Note: the PDK is modified. The flow below ran on ASAP7 with modified .lib files, in which the cells' delays, pin capacitances and power were randomly rescaled. The results are therefore not those of the original ASAP7. The other PDK files (.lef, .gds, wire RC) are unchanged.

<file path="config.mk">
export PLATFORM = asap7
export DESIGN_NAME = but_stage_ctrl
export DESIGN_NICKNAME = d
export VERILOG_FILES = /design/src/rtl/but_stage_ctrl.sv
export SDC_FILE = /design/constraint.sdc
export NUM_CORES = 1
export LEC_CHECK = 0
export BC_NLDM_LIB_FILES = /design/modified/asap7sc7p5t_AO_RVT_FF_nldm_211120.lib /design/modified/asap7sc7p5t_INVBUF_RVT_FF_nldm_220122.lib /design/modified/asap7sc7p5t_OA_RVT_FF_nldm_211120.lib /design/modified/asap7sc7p5t_SIMPLE_RVT_FF_nldm_211120.lib /design/modified/asap7sc7p5t_SEQ_RVT_FF_nldm_220123.lib
export BUFFER_PORTS_ARGS = -buffer_cell BUFx4_ASAP7_75t_R
export CAP_MARGIN = 10
export CORE_ASPECT_RATIO = 0.6
export CORE_MARGIN = 2.5
export CORE_UTILIZATION = 40
export CORNER = BC
export CTS_CLUSTER_DIAMETER = 40
export DETAILED_ROUTE_END_ITERATION = 16
export GPL_TIMING_DRIVEN = 0
export MAX_ROUTING_LAYER = M5
export PLACE_DENSITY = 0.63
export SLEW_MARGIN = 20
export SYNTH_ARGS = -nofsm -noshare
export SYNTH_HDL_FRONTEND = slang
export SYNTH_SLANG_ARGS = --single-unit
export TNS_END_PERCENT = 1
</file>
<file path="constraint.sdc">
# times in ps, capacitances in fF
create_clock -name clk -period 575 [get_ports clk]
set_input_delay 115 -clock clk [delete_from_list [all_inputs] [get_ports clk]]
set_output_delay 115 -clock clk [all_outputs]
set_load 0.5 [all_outputs]
</file>
<file path="src/rtl/but_stage_ctrl.sv">
// Radix-2 butterfly stage sequencer: buffers an N-sample frame, drives the external adder
// for HALF pairs, then streams sums and differences out. Optional: BUT_STAGE_CTRL_FRAME_CNT_EN.
module but_stage_ctrl #(
  parameter int unsigned IN_W  = 8,
  parameter int unsigned OUT_W = 8,
  parameter int unsigned N     = 32
) (
  input  logic             clk,
  input  logic             rst_n,
  input  logic             s_valid,
  output logic             s_ready,
  input  logic [IN_W-1:0]  s_data,
  output logic [IN_W-1:0]  but_a,
  output logic [IN_W-1:0]  but_b,
  input  logic [OUT_W-1:0] but_p,
  input  logic [OUT_W-1:0] but_n,
  output logic             m_valid,
  input  logic             m_ready,
  output logic [OUT_W-1:0] m_data,
  output logic             m_last,
  output logic             busy
`ifdef BUT_STAGE_CTRL_FRAME_CNT_EN
  ,
  output logic [15:0]      frame_cnt
`endif
);

  localparam int unsigned HALF = N / 2;
  localparam int unsigned AW   = $clog2(N);

  localparam logic [AW-1:0] LastIdx  = AW'(N - 1);
  localparam logic [AW-1:0] HalfIdx  = AW'(HALF);
  localparam logic [AW-1:0] HalfLast = AW'(HALF - 1);

  typedef enum logic [1:0] {StLoad, StCompute, StDrain} state_e;

  state_e        state_q, state_d;
  logic [AW-1:0] wr_idx_q, wr_idx_d;
  logic [AW-1:0] k_q, k_d;
  logic [AW-1:0] rd_idx_q, rd_idx_d;
  logic [AW-1:0] k_hi;

  logic [IN_W-1:0]  in_buf [N];
  logic [OUT_W-1:0] res    [N];

  assign k_hi = k_q + HalfIdx;

  always_ff @(posedge clk or negedge rst_n) begin
    if (!rst_n) begin
      state_q  <= StLoad;
      wr_idx_q <= '0;
      k_q      <= '0;
      rd_idx_q <= '0;
    end else begin
      state_q  <= state_d;
      wr_idx_q <= wr_idx_d;
      k_q      <= k_d;
      rd_idx_q <= rd_idx_d;
    end
  end

  // Buffers carry no reset; every entry is rewritten before it is read.
  always_ff @(posedge clk) begin
    if (state_q == StLoad && s_valid) begin
      in_buf[wr_idx_q] <= s_data;
    end
    if (state_q == StCompute) begin
      res[k_q]  <= but_p;
      res[k_hi] <= but_n;
    end
  end

  always_comb begin
    state_d  = state_q;
    wr_idx_d = wr_idx_q;
    k_d      = k_q;
    rd_idx_d = rd_idx_q;
    s_ready  = 1'b0;
    busy     = 1'b0;
    m_valid  = 1'b0;
    m_data   = '0;
    m_last   = 1'b0;
    but_a    = '0;
    but_b    = '0;
    unique case (state_q)
      StLoad: begin
        s_ready = rst_n;
        if (s_valid) begin
          if (wr_idx_q == LastIdx) begin
            wr_idx_d = '0;
            state_d  = StCompute;
          end else begin
            wr_idx_d = wr_idx_q + 1'b1;
          end
        end
      end
      StCompute: begin
        busy  = 1'b1;
        but_a = in_buf[k_q];
        but_b = in_buf[k_hi];
        if (k_q == HalfLast) begin
          k_d     = '0;
          state_d = StDrain;
        end else begin
          k_d = k_q + 1'b1;
        end
      end
      StDrain: begin
        busy    = 1'b1;
        m_valid = 1'b1;
        m_data  = res[rd_idx_q];
        m_last  = (rd_idx_q == LastIdx);
        if (m_ready) begin
          if (rd_idx_q == LastIdx) begin
            rd_idx_d = '0;
            state_d  = StLoad;
          end else begin
            rd_idx_d = rd_idx_q + 1'b1;
          end
        end
      end
      default: state_d = StLoad;
    endcase
  end

`ifdef BUT_STAGE_CTRL_FRAME_CNT_EN
  logic [15:0] frame_cnt_q;

  always_ff @(posedge clk or negedge rst_n) begin
    if (!rst_n) begin
      frame_cnt_q <= '0;
    end else if (state_q == StDrain && m_ready && rd_idx_q == LastIdx) begin
      frame_cnt_q <= frame_cnt_q + 16'd1;
    end
  end

  assign frame_cnt = frame_cnt_q;
`endif

endmodule

</file>
<file path="asap7_excerpts/config.mk">
# From asap7/config.mk (excerpt)
# The design's config.mk overrides what is set with ?=.
export DONT_USE_CELLS          = *x1p*_ASAP7* *xp*_ASAP7*
export DONT_USE_CELLS          += SDF* ICG*
export PLACE_DENSITY ?= 0.60
export MIN_ROUTING_LAYER       ?= M2
export MIN_CLK_ROUTING_LAYER   ?= M4
export MAX_ROUTING_LAYER       ?= M7
</file>
<file path="asap7_excerpts/tech.lef">
# From asap7/lef/asap7_tech_1x_201209.lef (excerpt)
LAYER M1
  TYPE ROUTING ;
  DIRECTION VERTICAL ;
  PITCH 0.036 ;
  WIDTH 0.018 ;
END M1
LAYER M2
  TYPE ROUTING ;
  DIRECTION HORIZONTAL ;
  WIDTH 0.018 ;
  PITCH 0.045 0.036 ;
END M2
LAYER M3
  TYPE ROUTING ;
  DIRECTION VERTICAL ;
  PITCH 0.036 ;
  WIDTH 0.018 ;
END M3
LAYER M4
  TYPE ROUTING ;
  DIRECTION HORIZONTAL ;
  PITCH 0.048 ;
  WIDTH 0.024 ;
END M4
LAYER M5
  TYPE ROUTING ;
  DIRECTION VERTICAL ;
  PITCH 0.048 ;
  WIDTH 0.024 ;
END M5
LAYER M6
  TYPE ROUTING ;
  DIRECTION HORIZONTAL ;
  PITCH 0.064 ;
  WIDTH 0.032 ;
END M6
LAYER M7
  TYPE ROUTING ;
  DIRECTION VERTICAL ;
  PITCH 0.064 ;
  WIDTH 0.032 ;
  TYPE ROUTING ;
  DIRECTION VERTICAL ;
END M7
# From asap7/lef/asap7sc7p5t_28_R_1x_220121a.lef (excerpt)
SITE asap7sc7p5t
  CLASS CORE ;
  SIZE 0.054 BY 0.270 ;
END asap7sc7p5t
</file>
<file path="asap7_excerpts/setRC.tcl">
# From asap7/setRC.tcl (excerpt)
# Resistance in kohm and capacitance in fF, per um of wire. Final timing uses extracted values instead.
set_layer_rc -layer M2 -resistance 4.62311E-02 -capacitance 1.84542E-01
set_layer_rc -layer M3 -resistance 3.63251E-02 -capacitance 1.53955E-01
set_layer_rc -layer M4 -resistance 2.03083E-02 -capacitance 1.89434E-01
set_layer_rc -layer M5 -resistance 1.93005E-02 -capacitance 1.71593E-01
set_layer_rc -layer M6 -resistance 1.18619E-02 -capacitance 1.76146E-01
set_layer_rc -layer M7 -resistance 1.25311E-02 -capacitance 1.47030E-01
set_wire_rc -signal -resistance 3.23151E-02 -capacitance 1.73323E-01
set_wire_rc -clock -resistance 5.13971E-02 -capacitance 1.44549E-01
</file>
<file path="asap7_excerpts/modified/cells.lib">
/* modified .lib (not the original values) */
/* An excerpt, not the whole library; the values are the modified ones that the flow read. Cells:
   for some kinds of gate, the type with the most instances after synthesis of run 1. Some cells of
   the worst setup path after layout of run 1 are included. Delay tables are given for some arcs of
   that path, cut to the rows and columns near its slews and loads. Where several tables fit an
   arc's edges, the slowest sets its delay; tables that set no delay on this path are left out. The
   other tables are samples, cut to their first index points. Units and nominal conditions, the same
   in each file, are given once. Everything else is left out. */
/* /design/modified/asap7sc7p5t_AO_RVT_FF_nldm_211120.lib (modified) */
library (asap7sc7p5t_AO_RVT_FF_nldm_211120) {
  delay_model : table_lookup;
  capacitive_load_unit (1,ff);
  leakage_power_unit : "1pW";
  time_unit : "1ps";
  voltage_unit : "1V";
  nom_voltage : 0.77;
  lu_table_template (delay_template_7x7_x1) {
    variable_1 : input_net_transition;
    variable_2 : total_output_net_capacitance;
  }
  cell (AO21x1_ASAP7_75t_R) {
    area : 0.08748;
    leakage_power () {
      value : 52.4897;
    }
    pin (Y) {
      direction : output;
      function : "(A1 * A2) + (B)";
    }
    pin (A1) {
      direction : input;
      capacitance : 0.601408;
    }
    pin (A2) {
      direction : input;
      capacitance : 0.615148;
    }
    pin (B) {
      direction : input;
      capacitance : 0.615429;
    }
  }
  cell (AO31x2_ASAP7_75t_R) {
    area : 0.23328;
    pin (Y) {
      direction : output;
      function : "(A1 * A2 * A3) + (B)";
      timing () {
        related_pin : "B";
        timing_sense : positive_unate;
        timing_type : combinational;
        when : "(A1 * A2 * !A3)";
        cell_fall (delay_template_7x7_x1) {
          index_1 ("20, 40, 80");
          index_2 ("1.44, 2.88, 5.76");
          values ( \
            "24.3133, 27.1434, 32.0552", \
            "29.6803, 32.6275, 37.6013", \
            "36.4852, 39.5878, 44.6897" \
          );
        }
      }
    }
    pin (A1) {
      direction : input;
      capacitance : 1.19951;
    }
    pin (A2) {
      direction : input;
      capacitance : 1.12294;
    }
    pin (A3) {
      direction : input;
      capacitance : 1.11317;
    }
    pin (B) {
      direction : input;
      capacitance : 0.966092;
    }
  }
}
/* /design/modified/asap7sc7p5t_INVBUF_RVT_FF_nldm_220122.lib (modified) */
library (asap7sc7p5t_INVBUF_RVT_FF_nldm_211120) {
  lu_table_template (delay_template_7x7_x1) {
    variable_1 : input_net_transition;
    variable_2 : total_output_net_capacitance;
  }
  cell (BUFx2_ASAP7_75t_R) {
    area : 0.0729;
    leakage_power () {
      value : 36.531;
    }
    pin (Y) {
      direction : output;
      function : "A";
    }
    pin (A) {
      direction : input;
      capacitance : 0.703991;
    }
  }
  cell (BUFx6f_ASAP7_75t_R) {
    area : 0.1458;
    pin (Y) {
      direction : output;
      function : "A";
      timing () {
        related_pin : "A";
        timing_sense : positive_unate;
        timing_type : combinational;
        cell_rise (delay_template_7x7_x1) {
          index_1 ("40, 80");
          index_2 ("5.76, 11.52, 23.04");
          values ( \
            "29.7557, 34.1027, 41.9672", \
            "36.4382, 40.9303, 48.8071" \
          );
        }
      }
    }
    pin (A) {
      direction : input;
      capacitance : 1.62646;
    }
  }
  cell (INVx1_ASAP7_75t_R) {
    area : 0.04374;
    leakage_power () {
      value : 19.5697;
    }
    pin (Y) {
      direction : output;
      function : "!A";
    }
    pin (A) {
      direction : input;
      capacitance : 0.854645;
    }
  }
  cell (INVx2_ASAP7_75t_R) {
    area : 0.05832;
    pin (Y) {
      direction : output;
      function : "!A";
      timing () {
        related_pin : "A";
        timing_sense : negative_unate;
        timing_type : combinational;
        cell_fall (delay_template_7x7_x1) {
          index_1 ("20, 40, 80");
          index_2 ("11.52, 23.04, 46.08");
          values ( \
            "22.2709, 36.4244, 64.5965", \
            "28.6036, 43.3044, 71.3552", \
            "37.4775, 56.0041, 85.0595" \
          );
        }
      }
    }
    pin (A) {
      direction : input;
      capacitance : 1.65056;
    }
  }
}
/* /design/modified/asap7sc7p5t_OA_RVT_FF_nldm_211120.lib (modified) */
library (asap7sc7p5t_OA_RVT_FF_nldm_211120) {
  lu_table_template (delay_template_7x7_x1) {
    variable_1 : input_net_transition;
    variable_2 : total_output_net_capacitance;
  }
  power_lut_template (power_template_7x7_x1) {
    variable_1 : input_transition_time;
    variable_2 : total_output_net_capacitance;
  }
  cell (OA21x2_ASAP7_75t_R) {
    area : 0.10206;
    leakage_power () {
      value : 60.3804;
    }
    pin (Y) {
      direction : output;
      function : "(A1 * B) + (A2 * B)";
      internal_power () {
        related_pin : "B";
        when : "(!A1 * A2)";
        rise_power (power_template_7x7_x1) {
          index_1 ("5, 10, 20");
          index_2 ("1.44, 2.88, 5.76");
          values ( \
            "0.238788, 0.249839, 0.262153", \
            "0.232299, 0.242617, 0.255585", \
            "0.227069, 0.234452, 0.239" \
          );
        }
      }
    }
    pin (A1) {
      direction : input;
      capacitance : 0.723478;
    }
    pin (A2) {
      direction : input;
      capacitance : 0.758733;
    }
    pin (B) {
      direction : input;
      capacitance : 0.744496;
    }
  }
  cell (OA33x2_ASAP7_75t_R) {
    area : 0.1458;
    pin (Y) {
      direction : output;
      function : "(A1 * B1) + (A1 * B2) + (A1 * B3) + (A2 * B1) + (A2 * B2) + (A2 * B3) + (A3 * B1) + (A3 * B2) + (A3 * B3)";
      timing () {
        related_pin : "B3";
        timing_sense : positive_unate;
        timing_type : combinational;
        when : "(A1 * !A2 * !A3 * !B1 * !B2)";
        cell_fall (delay_template_7x7_x1) {
          index_1 ("5, 10, 20");
          index_2 ("1.44, 2.88, 5.76");
          values ( \
            "32.2045, 36.4649, 43.1875", \
            "33.8195, 38.0569, 44.7656", \
            "37.125, 41.3707, 48.0724" \
          );
        }
      }
    }
    pin (A1) {
      direction : input;
      capacitance : 0.676881;
    }
    pin (A2) {
      direction : input;
      capacitance : 0.642806;
    }
    pin (A3) {
      direction : input;
      capacitance : 0.717844;
    }
    pin (B1) {
      direction : input;
      capacitance : 0.717019;
    }
    pin (B2) {
      direction : input;
      capacitance : 0.694292;
    }
    pin (B3) {
      direction : input;
      capacitance : 0.759194;
    }
  }
}
/* /design/modified/asap7sc7p5t_SIMPLE_RVT_FF_nldm_211120.lib (modified) */
library (asap7sc7p5t_SIMPLE_RVT_FF_nldm_250407) {
  lu_table_template (delay_template_7x7) {
    variable_1 : input_net_transition;
    variable_2 : total_output_net_capacitance;
  }
  power_lut_template (power_template_7x7) {
    variable_1 : input_transition_time;
    variable_2 : total_output_net_capacitance;
  }
  cell (AND3x1_ASAP7_75t_R) {
    area : 0.08748;
    cell_leakage_power : 34.1756;
    leakage_power () {
      value : 34.1756;
    }
    pin (Y) {
      direction : output;
      function : "(A * B * C)";
      timing () {
        related_pin : "A";
        timing_sense : positive_unate;
        timing_type : combinational;
        cell_rise (delay_template_7x7) {
          index_1 ("5, 10");
          index_2 ("0.72, 1.44, 2.88");
          values ( \
            "26.9378, 31.3159, 38.7917", \
            "29.0853, 33.4391, 40.9033" \
          );
        }
      }
    }
    pin (A) {
      direction : input;
      capacitance : 0.581457;
    }
    pin (B) {
      direction : input;
      capacitance : 0.545078;
    }
    pin (C) {
      direction : input;
      capacitance : 0.574421;
    }
  }
  cell (NAND2x1_ASAP7_75t_R) {
    area : 0.08748;
    cell_leakage_power : 58.4182;
    leakage_power () {
      value : 58.4182;
    }
    pin (Y) {
      direction : output;
      function : "(!A) + (!B)";
      timing () {
        related_pin : "A";
        timing_sense : negative_unate;
        timing_type : combinational;
        cell_rise (delay_template_7x7) {
          index_1 ("5, 10, 20");
          index_2 ("0.72, 1.44, 2.88");
          values ( \
            "9.84877, 12.3916, 17.3346", \
            "11.9304, 14.4884, 19.465", \
            "15.6138, 18.6574, 23.8303" \
          );
        }
      }
      internal_power () {
        related_pin : "B";
        rise_power (power_template_7x7) {
          index_1 ("5, 10, 20");
          index_2 ("0.72, 1.44");
          values ( \
            "0.217553, 0.237856", \
            "0.198421, 0.216036", \
            "0.191658, 0.202196" \
          );
        }
      }
    }
    pin (A) {
      direction : input;
      capacitance : 1.30557;
    }
    pin (B) {
      direction : input;
      capacitance : 1.30747;
    }
  }
  cell (NOR2x1_ASAP7_75t_R) {
    area : 0.08748;
    cell_leakage_power : 23.3952;
    leakage_power () {
      value : 23.3952;
    }
    pin (Y) {
      direction : output;
      function : "(!A * !B)";
      timing () {
        related_pin : "A";
        timing_sense : negative_unate;
        timing_type : combinational;
        cell_rise (delay_template_7x7) {
          index_1 ("5, 10, 20");
          index_2 ("0.72, 1.44, 2.88");
          values ( \
            "7.34494, 9.38989, 13.3896", \
            "8.66425, 10.7745, 14.7941", \
            "10.3639, 12.8799, 17.3464" \
          );
        }
      }
    }
    pin (A) {
      direction : input;
      capacitance : 1.11123;
    }
    pin (B) {
      direction : input;
      capacitance : 1.12627;
    }
  }
  cell (OR2x2_ASAP7_75t_R) {
    area : 0.08748;
    cell_leakage_power : 74.7593;
    leakage_power () {
      value : 74.7593;
    }
    pin (Y) {
      direction : output;
      function : "(A) + (B)";
      timing () {
        related_pin : "A";
        timing_sense : positive_unate;
        timing_type : combinational;
        cell_rise (delay_template_7x7) {
          index_1 ("5, 10, 20");
          index_2 ("1.44, 2.88, 5.76");
          values ( \
            "19.5687, 22.7954, 28.4838", \
            "21.7068, 24.9252, 30.6242", \
            "25.7367, 28.955, 34.6388" \
          );
        }
      }
    }
    pin (A) {
      direction : input;
      capacitance : 0.729131;
    }
    pin (B) {
      direction : input;
      capacitance : 0.726493;
    }
  }
  cell (TIEHIx1_ASAP7_75t_R) {
    area : 0.04374;
    cell_leakage_power : 0.605392;
    leakage_power () {
      value : 0.605392;
    }
    pin (H) {
      direction : output;
      function : "1";
    }
  }
  cell (XNOR2x2_ASAP7_75t_R) {
    area : 0.16038;
    cell_leakage_power : 125.036;
    leakage_power () {
      value : 125.036;
    }
    pin (Y) {
      direction : output;
      function : "(A * B) + (!A * !B)";
      timing () {
        related_pin : "A";
        timing_sense : non_unate;
        timing_type : combinational;
        cell_rise (delay_template_7x7) {
          index_1 ("5, 10, 20");
          index_2 ("1.44, 2.88");
          values ( \
            "27.5779, 30.5936", \
            "29.1146, 32.1375", \
            "31.8042, 34.8231" \
          );
        }
      }
    }
    pin (A) {
      direction : input;
      capacitance : 1.10388;
    }
    pin (B) {
      direction : input;
      capacitance : 1.03463;
    }
  }
}
/* /design/modified/asap7sc7p5t_SEQ_RVT_FF_nldm_220123.lib (modified) */
library (asap7sc7p5t_SEQ_RVT_FF_nldm_220123) {
  lu_table_template (delay_template_7x7) {
    variable_1 : input_net_transition;
    variable_2 : total_output_net_capacitance;
  }
  power_lut_template (passive_power_template_7x1) {
    variable_1 : input_transition_time;
  }
  cell (DFFASRHQNx1_ASAP7_75t_R) {
    area : 0.37908;
    pin (QN) {
      direction : output;
      function : "IQN";
      timing () {
        related_pin : "CLK";
        timing_sense : non_unate;
        timing_type : rising_edge;
        cell_rise (delay_template_7x7) {
          index_1 ("20, 40, 80");
          index_2 ("1.44, 2.88, 5.76");
          values ( \
            "66.6167, 75.3062, 89.7279", \
            "72.4675, 81.1594, 95.5801", \
            "80.1411, 88.8277, 103.24" \
          );
        }
      }
    }
    pin (CLK) {
      direction : input;
      capacitance : 0.442774;
    }
    pin (D) {
      direction : input;
      capacitance : 0.548618;
    }
    pin (RESETN) {
      direction : input;
      capacitance : 0.70656;
    }
    pin (SETN) {
      direction : input;
      capacitance : 1.02472;
    }
    ff (IQN,IQNN) {
      clear : "!SETN";
      clocked_on : "CLK";
      next_state : "!D";
      preset : "!RESETN";
    }
  }
  cell (DFFHQNx1_ASAP7_75t_R) {
    area : 0.2916;
    leakage_power () {
      value : 82.8839;
    }
    pin (QN) {
      direction : output;
      function : "IQN";
    }
    pin (CLK) {
      direction : input;
      capacitance : 0.459369;
      internal_power () {
        when : "(!D * !QN)";
        fall_power (passive_power_template_7x1) {
          index_1 ("5, 10");
          values ( \
            "1.05111, 1.04263" \
          );
        }
      }
    }
    pin (D) {
      direction : input;
      capacitance : 0.546788;
    }
    ff (IQN,IQNN) {
      clocked_on : "CLK";
      next_state : "!D";
    }
  }
}
</file>
The following results are with the modified .lib, not the original.
# Cells and area after synthesis of run 1, for the excerpt's cell types
[synth_cells_by_type]
columns = ["cell_type", "count", "area_um2"]
rows = [
  ["NAND2x1", 530, 46.364],
  ["DFFHQNx1", 512, 149.299],
  ["OA21x2", 408, 41.640],
  ["AO21x1", 386, 33.767],
  ["BUFx2", 228, 16.621],
  ["INVx1", 182, 7.961],
  ["AND3x1", 121, 10.585],
  ["NOR2x1", 119, 10.410],
  ["OR2x2", 35, 3.062],
  ["OA33x2", 23, 3.353],
  ["DFFASRHQNx1", 17, 6.444],
  ["AO31x2", 12, 2.799],
  ["BUFx6f", 11, 1.604],
  ["XNOR2x2", 9, 1.443],
  ["INVx2", 2, 0.117],
  ["TIEHIx1", 1, 0.044],
  ["types not in the excerpt (22)", 522, 57.576],
  ["total", 3118, 393.091],
]

# Cell delays on the worst setup path of the routed design of run 1
# Extracted parasitics: loads include the wires, and delays are computed at the effective capacitance, not at the whole load.
[layout_launch]
path_kind = "reg-to-output"
launch_clk_at_ps = 116.3
[layout_arcs]
columns = ["cell_type", "arc", "edge_in_out", "input_wire_delay_ps", "input_transition_ps", "fanout", "load_fF", "arc_delay_ps"]
rows = [
  ["DFFASRHQNx1", "CLK -> QN", "rise -> rise", 0.0, 23.8, 2, 2.76, 75.6],
  ["BUFx6f", "A -> Y", "rise -> rise", 0.2, 40.0, 10, 15.28, 35.0],
  ["INVx2", "A -> Y", "rise -> fall", 4.3, 32.5, 8, 12.34, 24.1],
  ["BUFx4f", "A -> Y", "fall -> fall", 6.8, 46.4, 10, 13.25, 40.8],
  ["AO31x2", "B -> Y", "fall -> fall", 6.0, 38.1, 1, 0.82, 27.9],
  ["OA33x2", "B3 -> Y", "fall -> fall", 0.1, 8.3, 1, 3.89, 39.5],
  ["AO222x2", "A1 -> Y", "fall -> fall", 0.9, 25.7, 2, 2.60, 46.2],
  ["AO22x1", "B1 -> Y", "fall -> fall", 0.7, 19.2, 1, 1.44, 31.3],
  ["BUFx4f", "A -> Y", "fall -> fall", 0.1, 16.3, 1, 0.92, 21.7],
]
[layout_path_end]
arrival_ps = 477.4
required_ps = 460.0
slack_ps = -17.4

The following results are with the modified .lib, not the original.
==> qor.txt, run 1 <==
Outcome: complete, but fails checks
Failing checks: negative setup slack
Ports: 56
Layout cell share with drive strength beyond 1: 0.373
Post-synthesis async set-or-reset flop share: 0.0321
Tightest Pin Transition: 101 ps
DRT Pass-1 Iters: 4
Area grow syn2layout: 7.24%
RSZ-0062 raised after global routing: yes
Delay-heaviest family, CP: compound AO/OA/AOI/OAI gates
Main synth FF type: DFFHQNx1
Setup slack at placement: 51.0 ps
Delay of the slowest critical-path stage: 76 ps
Fillers: 4969
Part of the Yosys area used for sequential elements: 0.396
Routed Antenna Nets: 0
Root buffer cell: BUFx8
Drt drc: 0
Buffers and inverters on the worst path: 4
Final setup viols: 24
Rows: 89
I/O Buffers: 55
First-pass GRT wire length: 16.7 mm
Post-synth top area cell: DFFHQNx1
Slowest cell on the critical path: DFFASRHQNx1
Syn. warnings: 1
Synth area leaders: DFFHQNx1 (38%), NAND2x1 (12%), OA21x2 (11%), AO21x1 (8.6%), OA211x2 (4.6%)
Routed vias: 30319
Core area: 971 um^2
Sink Count: 529
Final WS setup: -17.4 ps
Inst Count DP: 3412
Die area: 0.00133 mm^2
Multi-input gate area: 206 um^2
Final #Nets: 3259
Final hold vios: 0
Synth top area share: 0.380
Dpl cell area: 406 um^2
GR M2 Demand/Resource: 0.291
Grt M4 use: 0.0547
HP Class: in2async
Most used cell, CP: BUFx4f
Slew headroom: 0.686
Leak: 164 nW
Synthesized instance count: 3118
Vias in the first global route: 24924
Setup crit end kind: primary output
Total clock buffers created by CTS: 23
CP Class: reg2out
Top-count cell post-synth: NAND2x1
Max-cap violations: 0
Die height: 29.3 um
DRT Wirelength: 12.1 mm
Post-DP HPWL: 9.19 mm
Ant diodes: 0
GRT overflow: 0
CTS H-tree depth: 1
Reg area: 156 um^2
Max VDD drop: 4120 uV
Syn Area/Cell: 0.126 um^2
GRT Total Usage: 0.135
WP data required: 460 ps
Synth cell types: 38
Routed WL per cell: 3.48 um
Clock latency on the worst-skew pair: 121 ps
DRT iter0 DRCs: 807
Max FO, Critical Path: 10
Worst path cell trace: BUFx6f -> INVx2 -> BUFx4f -> AO31x2 -> OA33x2 -> AO222x2 -> AO22x1 -> BUFx4f
Max-slew violations: 0
Reg clk slew, reported paths: 32 ps
Pwr per Cell Area: 12700 mW/mm^2
Fmax: 1690 MHz
Final worst path period share: 1.03
Grt M3 use: 0.159
Setup TNS: -280 ps
Startpoint types: flip-flop
Clk buf depth: 3
CTS tree: built
Die Span X: 45.5 um
Gpl congestion: 0.721
Synth Register Bits: 529
Vias/cell: 8.73
Worst Path Arrival: 477 ps
Clock skew: 14.8 ps
Post-synth top cells: NAND2x1 (530), DFFHQNx1 (512), OA21x2 (408)
Final min period: 592 ps
Gr busiest metal: M2
Initial Utilization: 0.405
Final instance area: 422 um^2
Pin count of the biggest net entering global routing: 33
Final Util: 0.434
Final cell count without fillers: 3471
Mapped cell area: 393 um^2
metal layers:
metal | up-vias | wire length, um
M1 | 10783 | -
M2 | 16862 | 5270
M3 | 2505 | 4460
M4 | 169 | 2160
M5 | 0 | 201
M6 | 0 | 0
M7 | - | 0
layout make-up:
type	instances	area share
clock inverter	15	0.00339
timing repair buffer	73	0.0194
tap	223	0.0154
inverter	184	0.0193
clock buffer	27	0.0181
multi-input combinational	2106	0.489
buffer	297	0.0643
sequential	529	0.369
tie	17	0.00176
final timing paths:
check | start | slack (ps) | depth (start not counted) | endpoint
setup reg to reg | k_q[1]$_DFFE_PN0P_ | 134 | 8 | k_q[4]$_DFFE_PN0P_
max in group asynchronous | rst_n | 533 | 2 | k_q[3]$_DFFE_PN0P_
hold reg to reg | res[18][3]$_DFFE_PP_ | 53 | 1 | res[18][3]$_DFFE_PP_
setup / recovery | k_q[2]$_DFFE_PN0P_ | -17 | 8 | but_a[4]
hold / removal | rst_n | 13 | 2 | state_q[0]$_DFFE_PN0P_
min in group clk | s_data[7] | 21 | 2 | in_buf[0][7]$_DFFE_PP_
per-stage QoR:
stage / total power, mW / hold slack (ps)
5_1_grt: 5.44 / 5.57
2_1_floorplan: 4.10 / 50.7
3_3_place_gp: 4.45 / 52.1
3_5_place_dp: 4.45 / 52.4
6_report: 5.35 / 13.5
4_1_cts: 5.31 / 5.85
cells in the final DEF, fill, tap and decap left out, types with 9 or more instances in the layout:
cell / instances
DFFHQNx1: 512
BUFx12f: 12
INVx3: 9
OA211x2: 154
AO21x1: 386
BUFx3: 75
OA33x2: 23
AO221x1: 19
AOI21x1: 16
OA21x2: 408
OAI21x1: 27
OR4x1: 11
XNOR2x2: 9
AO222x2: 12
NOR2x1: 119
AO22x1: 25
NAND2x1: 526
BUFx6f: 36
BUFx4f: 25
BUFx16f: 21
AND3x1: 121
AO31x2: 12
AND2x2: 119
DFFASRHQNx1: 17
NAND2x2: 12
INVx1: 180
OR2x2: 35
OR3x1: 23
BUFx2: 179
BUFx4: 46
TIEHIx1: 17
power breakdown:
part           leakage [nW]  switching (mW)  internal [mW]
sequential             40.6           0.171           2.39
combinational           120           0.886           1.00
clock                  3.73           0.495          0.402
total                   164            1.55           3.80
sequential cells by signal, indices dropped and copies added (netlist names):
signal    flops
in_buf      256
res         256
k_q           5
rd_idx_q      5
wr_idx_q      5
state_q       2
cells by family (layout without fill, tap and decap cells):
logic type | count (synthesis) | in the layout | synth area share
AO/OA/AOI/OAI | 1113 | 1113 | 0.297
AND/OR/NAND/NOR | 983 | 983 | 0.222
buffers and inverters | 482 | 596 | 0.0803
other | 1 | 17 | 0.000111
flip-flops | 529 | 529 | 0.396
XOR/XNOR | 10 | 10 | 0.00408
what timing repair did:
| item | in CTS | in global routing |
|---|---|---|
| hold endpoints to repair | 17 | 0 |
| setup buffers | 9 | 0 |
| resized for setup | 156 | 10 |
| cloned | 8 | 0 |
| pin swaps | 20 | 10 |
| endpoints found under the setup margin | 24 | 24 |
| hold buffers | 1 | 0 |
Power figures use the tool's default switching activity.
==> inputs of run 2 (changes only) <==
--- a/config.mk
+++ b/config.mk
@@ -10,13 +10,13 @@
 export CAP_MARGIN = 10
 export CORE_ASPECT_RATIO = 0.6
 export CORE_MARGIN = 2.5
-export CORE_UTILIZATION = 40
+export CORE_UTILIZATION = 68
 export CORNER = BC
 export CTS_CLUSTER_DIAMETER = 40
 export DETAILED_ROUTE_END_ITERATION = 16
 export GPL_TIMING_DRIVEN = 0
 export MAX_ROUTING_LAYER = M5
-export PLACE_DENSITY = 0.63
+export PLACE_DENSITY = 0.94
 export SLEW_MARGIN = 20
 export SYNTH_ARGS = -nofsm -noshare
 export SYNTH_HDL_FRONTEND = slang
The following results are with the modified .lib, not the original.
==> qor.txt, run 2 (synthesis gave the netlist of run 1 again) <==
Pin count of the biggest net entering global routing: 37
Inst Count DP: 3360
Reg area: 156 um^2
Gate power share: 0.359
Post-DP HPWL: 8.39 mm
Buffers and inverters on the worst path: 4
Switch share: 0.287
Area grow syn2layout: 6.52%
Routed vias: 31014
Pwr per Cell Area: 12600 mW/mm^2
Drt drc: 0
Fillers: 2501
Final worst path period share: 1.04
Layout cell share with drive strength beyond 1: 0.372
DRT iter0 DRCs: 1089
Reg2reg path depth: 10
Final #Nets: 3261
Ports: 56
Worst Path Arrival: 480 ps
Clock skew: 14.8 ps
Worst r2r dst: res[15][7]$_DFFE_PP_
Vias/cell: 9.07
Rows: 68
Final min period: 595 ps
Delay of the slowest critical-path stage: 73 ps
P_sw: 1.51 mW
Max-cap violations: 0
Clock latency on the worst-skew pair: 120 ps
Slew headroom: 0.676
Initial Utilization: 0.691
Sink Count: 529
CTS H-tree depth: 1
DRT Pass-1 Iters: 6
Routed WL per cell: 3.27 um
Die area: 851 um^2
Total clock buffers created by CTS: 20
WP data required: 460 ps
Reg2reg start: k_q[0]$_DFFE_PN0P_
Setup crit end kind: primary output
Fmax: 1680 MHz
Setup TNS: -291 ps
Die height: 23.6 um
Final setup viols: 21
Tightest Pin Transition: 104 ps
DRT Wirelength: 11.2 mm
Final WS setup: -20.2 ps
Delay-heaviest family, CP: buffers and inverters
Slowest cell on the critical path: DFFASRHQNx1
Vias in the first global route: 26519
Routed Antenna Nets: 0
Clk buf depth: 3
Final hold vios: 0
Multi-input gate area: 206 um^2
Ant diodes: 0
CTS tree: built
Final cell count without fillers: 3418
GRT overflow: 0
Reg2reg setup slack: 157 ps
Top Registers: in_buf x256, res x256
Gpl congestion: 0.795
Die Span X: 36.0 um
Max VDD drop: 4460 uV
Most frequent cells in the layout: NAND2x1 (526), DFFHQNx1 (512), OA21x2 (408)
P_int: 3.75 mW
Max FO, Critical Path: 10
Worst path cell trace: BUFx6f -> BUFx4f -> BUFx3 -> OA211x2 -> AO21x1 -> AO222x2 -> AO22x1 -> BUFx4
CP Class: reg2out
Share of total power in sequential cells: 0.488
Outcome: complete, but fails checks
Startpoint types: flip-flop
Failing checks: negative setup slack
Root buffer cell: BUFx8
RSZ-0062 raised after global routing: yes
Reg clk slew, reported paths: 33 ps
Core area: 569 um^2
GRT Total Usage: 0.192
Commonest non-fill, non-tap cell in the layout: NAND2x1
First-pass GRT wire length: 15.8 mm
Clock share of power: 0.153
Max-slew violations: 0
I/O Buffers: 55
HP Class: in2async
Leak: 164 nW
==> run 2: cell count changes in the layout (fill, tap and decap cells not counted), sizes merged <==
| cell | delta |
|---|---|
| BUF | +3 |
| INV | -3 |
| CKINVDC | -1 |
==> run 2: power by group through the flow <==
stage,logic (mW),registers (mW),clock network (mW)
floorplan,1.47,2.62,0
global placement,1.76,2.64,0
detailed placement,1.79,2.64,0
CTS,1.81,2.56,0.789
global route,1.91,2.57,0.821
finish,1.89,2.57,0.802
==> run 2: worst max path at each step <==
stage	start	depth (start not counted)	endpoint	slack, ps
6_report	k_q[1]$_DFFE_PN0P_	8	but_a[7]	-20
2_1_floorplan	k_q[0]$_DFFE_PN0P_	7	but_a[2]	147
3_3_place_gp	k_q[0]$_DFFE_PN0P_	8	but_a[7]	69
5_1_grt	k_q[1]$_DFFE_PN0P_	9	but_a[3]	-20
3_5_place_dp	k_q[0]$_DFFE_PN0P_	8	but_a[3]	63
4_1_cts	k_q[1]$_DFFE_PN0P_	8	but_b[5]	-4
==> run 2: cell type report <==
class,count,share of cell area
inverter,184,0.0193
buffer,297,0.0645
sequential,529,0.372
tie,17,0.00178
tap,171,0.0119
timing repair buffer,78,0.0203
clock buffer,25,0.0164
multi-input combinational,2106,0.492
clock inverter,11,0.00164
==> run 2: what timing repair did <==
action	CTS	global route
hold buffers	1	0
pin swaps	12	17
gates resized for setup	111	48
hold endpoints to repair	4	0
setup buffers	9	2
setup endpoints to repair	24	24
cloned	8	3
==> run 2: per-layer routing <==
metal / wire, um / GRT usage / part of all wire
M2: 3310 / 0.347 / 0.30
M3: 4360 / 0.242 / 0.39
M4: 3270 / 0.127 / 0.29
M5: 236 / 0.0162 / 0.021
M6: 0 / - / 0
M7: 0 / - / 0
==> run 2: metrics by stage <==
step | power, mW | hold slack, ps | utilization | area (um^2) | setup slack [ps]
3_3_place_gp | 4.40 | 52.5 | 0.711 | 404 | 68.6
3_5_place_dp | 4.43 | 52.4 | 0.711 | 404 | 62.6
4_1_cts | 5.17 | 15.8 | 0.733 | 417 | -4.27
5_1_grt | 5.30 | 13.4 | 0.736 | 419 | -20.0
2_1_floorplan | 4.10 | 50.7 | - | 394 | 147
6_report | 5.26 | 13.0 | 0.736 | 419 | -20.2
==> inputs of run 3 (changes only) <==
--- a/config.mk
+++ b/config.mk
@@ -16,7 +16,7 @@
 export DETAILED_ROUTE_END_ITERATION = 16
 export GPL_TIMING_DRIVEN = 0
 export MAX_ROUTING_LAYER = M5
-export PLACE_DENSITY = 0.94
+export PLACE_DENSITY = 0.88
 export SLEW_MARGIN = 20
 export SYNTH_ARGS = -nofsm -noshare
 export SYNTH_HDL_FRONTEND = slang
The following results are with the modified .lib, not the original.
==> qor.txt, run 3 (synthesis gave the netlist of run 1 again) <==
Final instance area: 416 um^2
Fmax: 1680 MHz
WP data required: 460 ps
Ports: 56
Clk buf depth: 3
Layout cell share with drive strength beyond 1: 0.368
Final WS setup: -22.0 ps
Clock latency on the worst-skew pair: 118 ps
Rows: 68
Total clock buffers created by CTS: 21
Max-slew violations: 0
Sink Count: 529
Pwr per Cell Area: 12700 mW/mm^2
Failing checks: negative setup slack
Reg area: 156 um^2
Reg2reg setup slack: 169 ps
Reg clk slew, reported paths: 25 ps
Slew headroom: 0.682
CTS H-tree depth: 1
Routed vias: 30977
Ant diodes: 0
Top Registers: in_buf x256, res x256
Vias/cell: 9.10
Power, Total: 5.29 mW
Post-DP HPWL: 8.61 mm
Final cell count without fillers: 3405
Outcome: complete, but fails checks
RSZ-0062 raised after global routing: yes
DRT iter0 DRCs: 849
I/O Buffers: 55
Commonest non-fill, non-tap cell in the layout: NAND2x1
Routed Antenna Nets: 0
First-pass GRT wire length: 15.9 mm
Inst Count DP: 3360
Dpl cell area: 404 um^2
Reg2reg start: k_q[1]$_DFFE_PN0P_
Startpoint types: flip-flop
Max-cap violations: 0
CTS tree: built
Die Span X: 36.0 um
Clock skew: 13.2 ps
Worst r2r dst: k_q[4]$_DFFE_PN0P_
Fillers: 2740
Routed WL per cell: 3.28 um
Final hold vios: 0
HP Class: in2async
Final #Nets: 3247
Core area: 569 um^2
Gpl congestion: 0.772
Most frequent cells in the layout: NAND2x1 (529), DFFHQNx1 (512), OA21x2 (408)
Max VDD drop: 5320 uV
Leak: 161 nW
Final Util: 0.731
CP Class: reg2out
Max FO, Critical Path: 10
Final min period: 597 ps
DRT Pass-1 Iters: 6
Reg2reg path depth: 8
Pin count of the biggest net entering global routing: 36
Multi-input gate area: 206 um^2
GRT overflow: 0
Drt drc: 0
GRT Total Usage: 0.195
Setup slack at placement: 55.9 ps
Setup crit end kind: primary output
Final worst path period share: 1.04
Final setup viols: 21
Die height: 23.6 um
Die area: 851 um^2
Worst Path Arrival: 482 ps
Vias in the first global route: 26009
Tightest Pin Transition: 102 ps
DRT Wirelength: 11.2 mm
Initial Utilization: 0.691
Area grow syn2layout: 5.78%
Root buffer cell: BUFx8
==> run 3: cell count changes in the layout (fill, tap and decap cells not counted), moves of 2 or more <==
cell     delta
AO22x2      -5
NAND2x2     -3
BUFx4f     -11
AO22x1      +5
INVx8       +2
INVx1       -4
INVx3       +2
BUFx12f     -9
NAND2x1     +3
BUFx4       +8
==> run 3: per-layer routing <==
metal | track usage | routed length [um]
M7 | - | 0
M6 | - | 0
M5 | 0.0166 | 242
M4 | 0.0982 | 3040
M3 | 0.239 | 4230
M2 | 0.388 | 3670
==> run 3: worst max path at each step <==
stage	startpoint	endpoint	slack, ps	cells after the start
floorplan	k_q[0]$_DFFE_PN0P_	but_a[2]	147	7
global placement	k_q[0]$_DFFE_PN0P_	but_b[7]	60	8
detailed placement	k_q[0]$_DFFE_PN0P_	but_b[7]	56	8
CTS	k_q[1]$_DFFE_PN0P_	but_a[3]	-11	9
global route	k_q[1]$_DFFE_PN0P_	but_b[1]	-28	9
finish	k_q[1]$_DFFE_PN0P_	but_a[3]	-22	8
==> run 3: critical path: stages (launching register included) <==
cell and delay, ps:
DFFASRHQNx1 64, BUFx3 36, BUFx6f 35, BUFx4f 37, OA211x2 38, OA33x2 42, AO222x2 46, AO22x1 29
BUFx4 29
==> run 3: power by group <==
group / leakage (nW) / total [mW] / internal [mW] / switching (mW)
sequential: 40.6 / 2.57 / 2.39 / 0.173
combinational: 117 / 1.88 / 0.996 / 0.888
clock: 3.41 / 0.842 / 0.366 / 0.477
total: 161 / 5.29 / 3.76 / 1.54
==> run 3: what timing repair did <==
action / CTS / global route
setup buffers: 6 / 0
endpoints found under the hold margin: 15 / 0
hold buffers: 1 / 0
gates resized for setup: 86 / 18
setup endpoints to repair: 24 / 24
cloned: 1 / 0
pin swaps: 4 / 5
==> run 3: stage by stage <==
step | setup TNS [ps] | hold WS (ps)
floorplan | 0 | 50.7
global placement | 0 | 52.6
detailed placement | 0 | 52.5
CTS | -144 | 16.1
global route | -412 | 14.9
finish | -312 | 16.0
==> run 3: cell type report <==
type | count | area share
buffer | 297 | 0.0624
clock buffer | 25 | 0.0167
clock inverter | 13 | 0.00281
inverter | 184 | 0.0195
multi-input combinational | 2106 | 0.495
sequential | 529 | 0.375
tap | 171 | 0.0120
tie | 17 | 0.00179
timing repair buffer | 63 | 0.0154
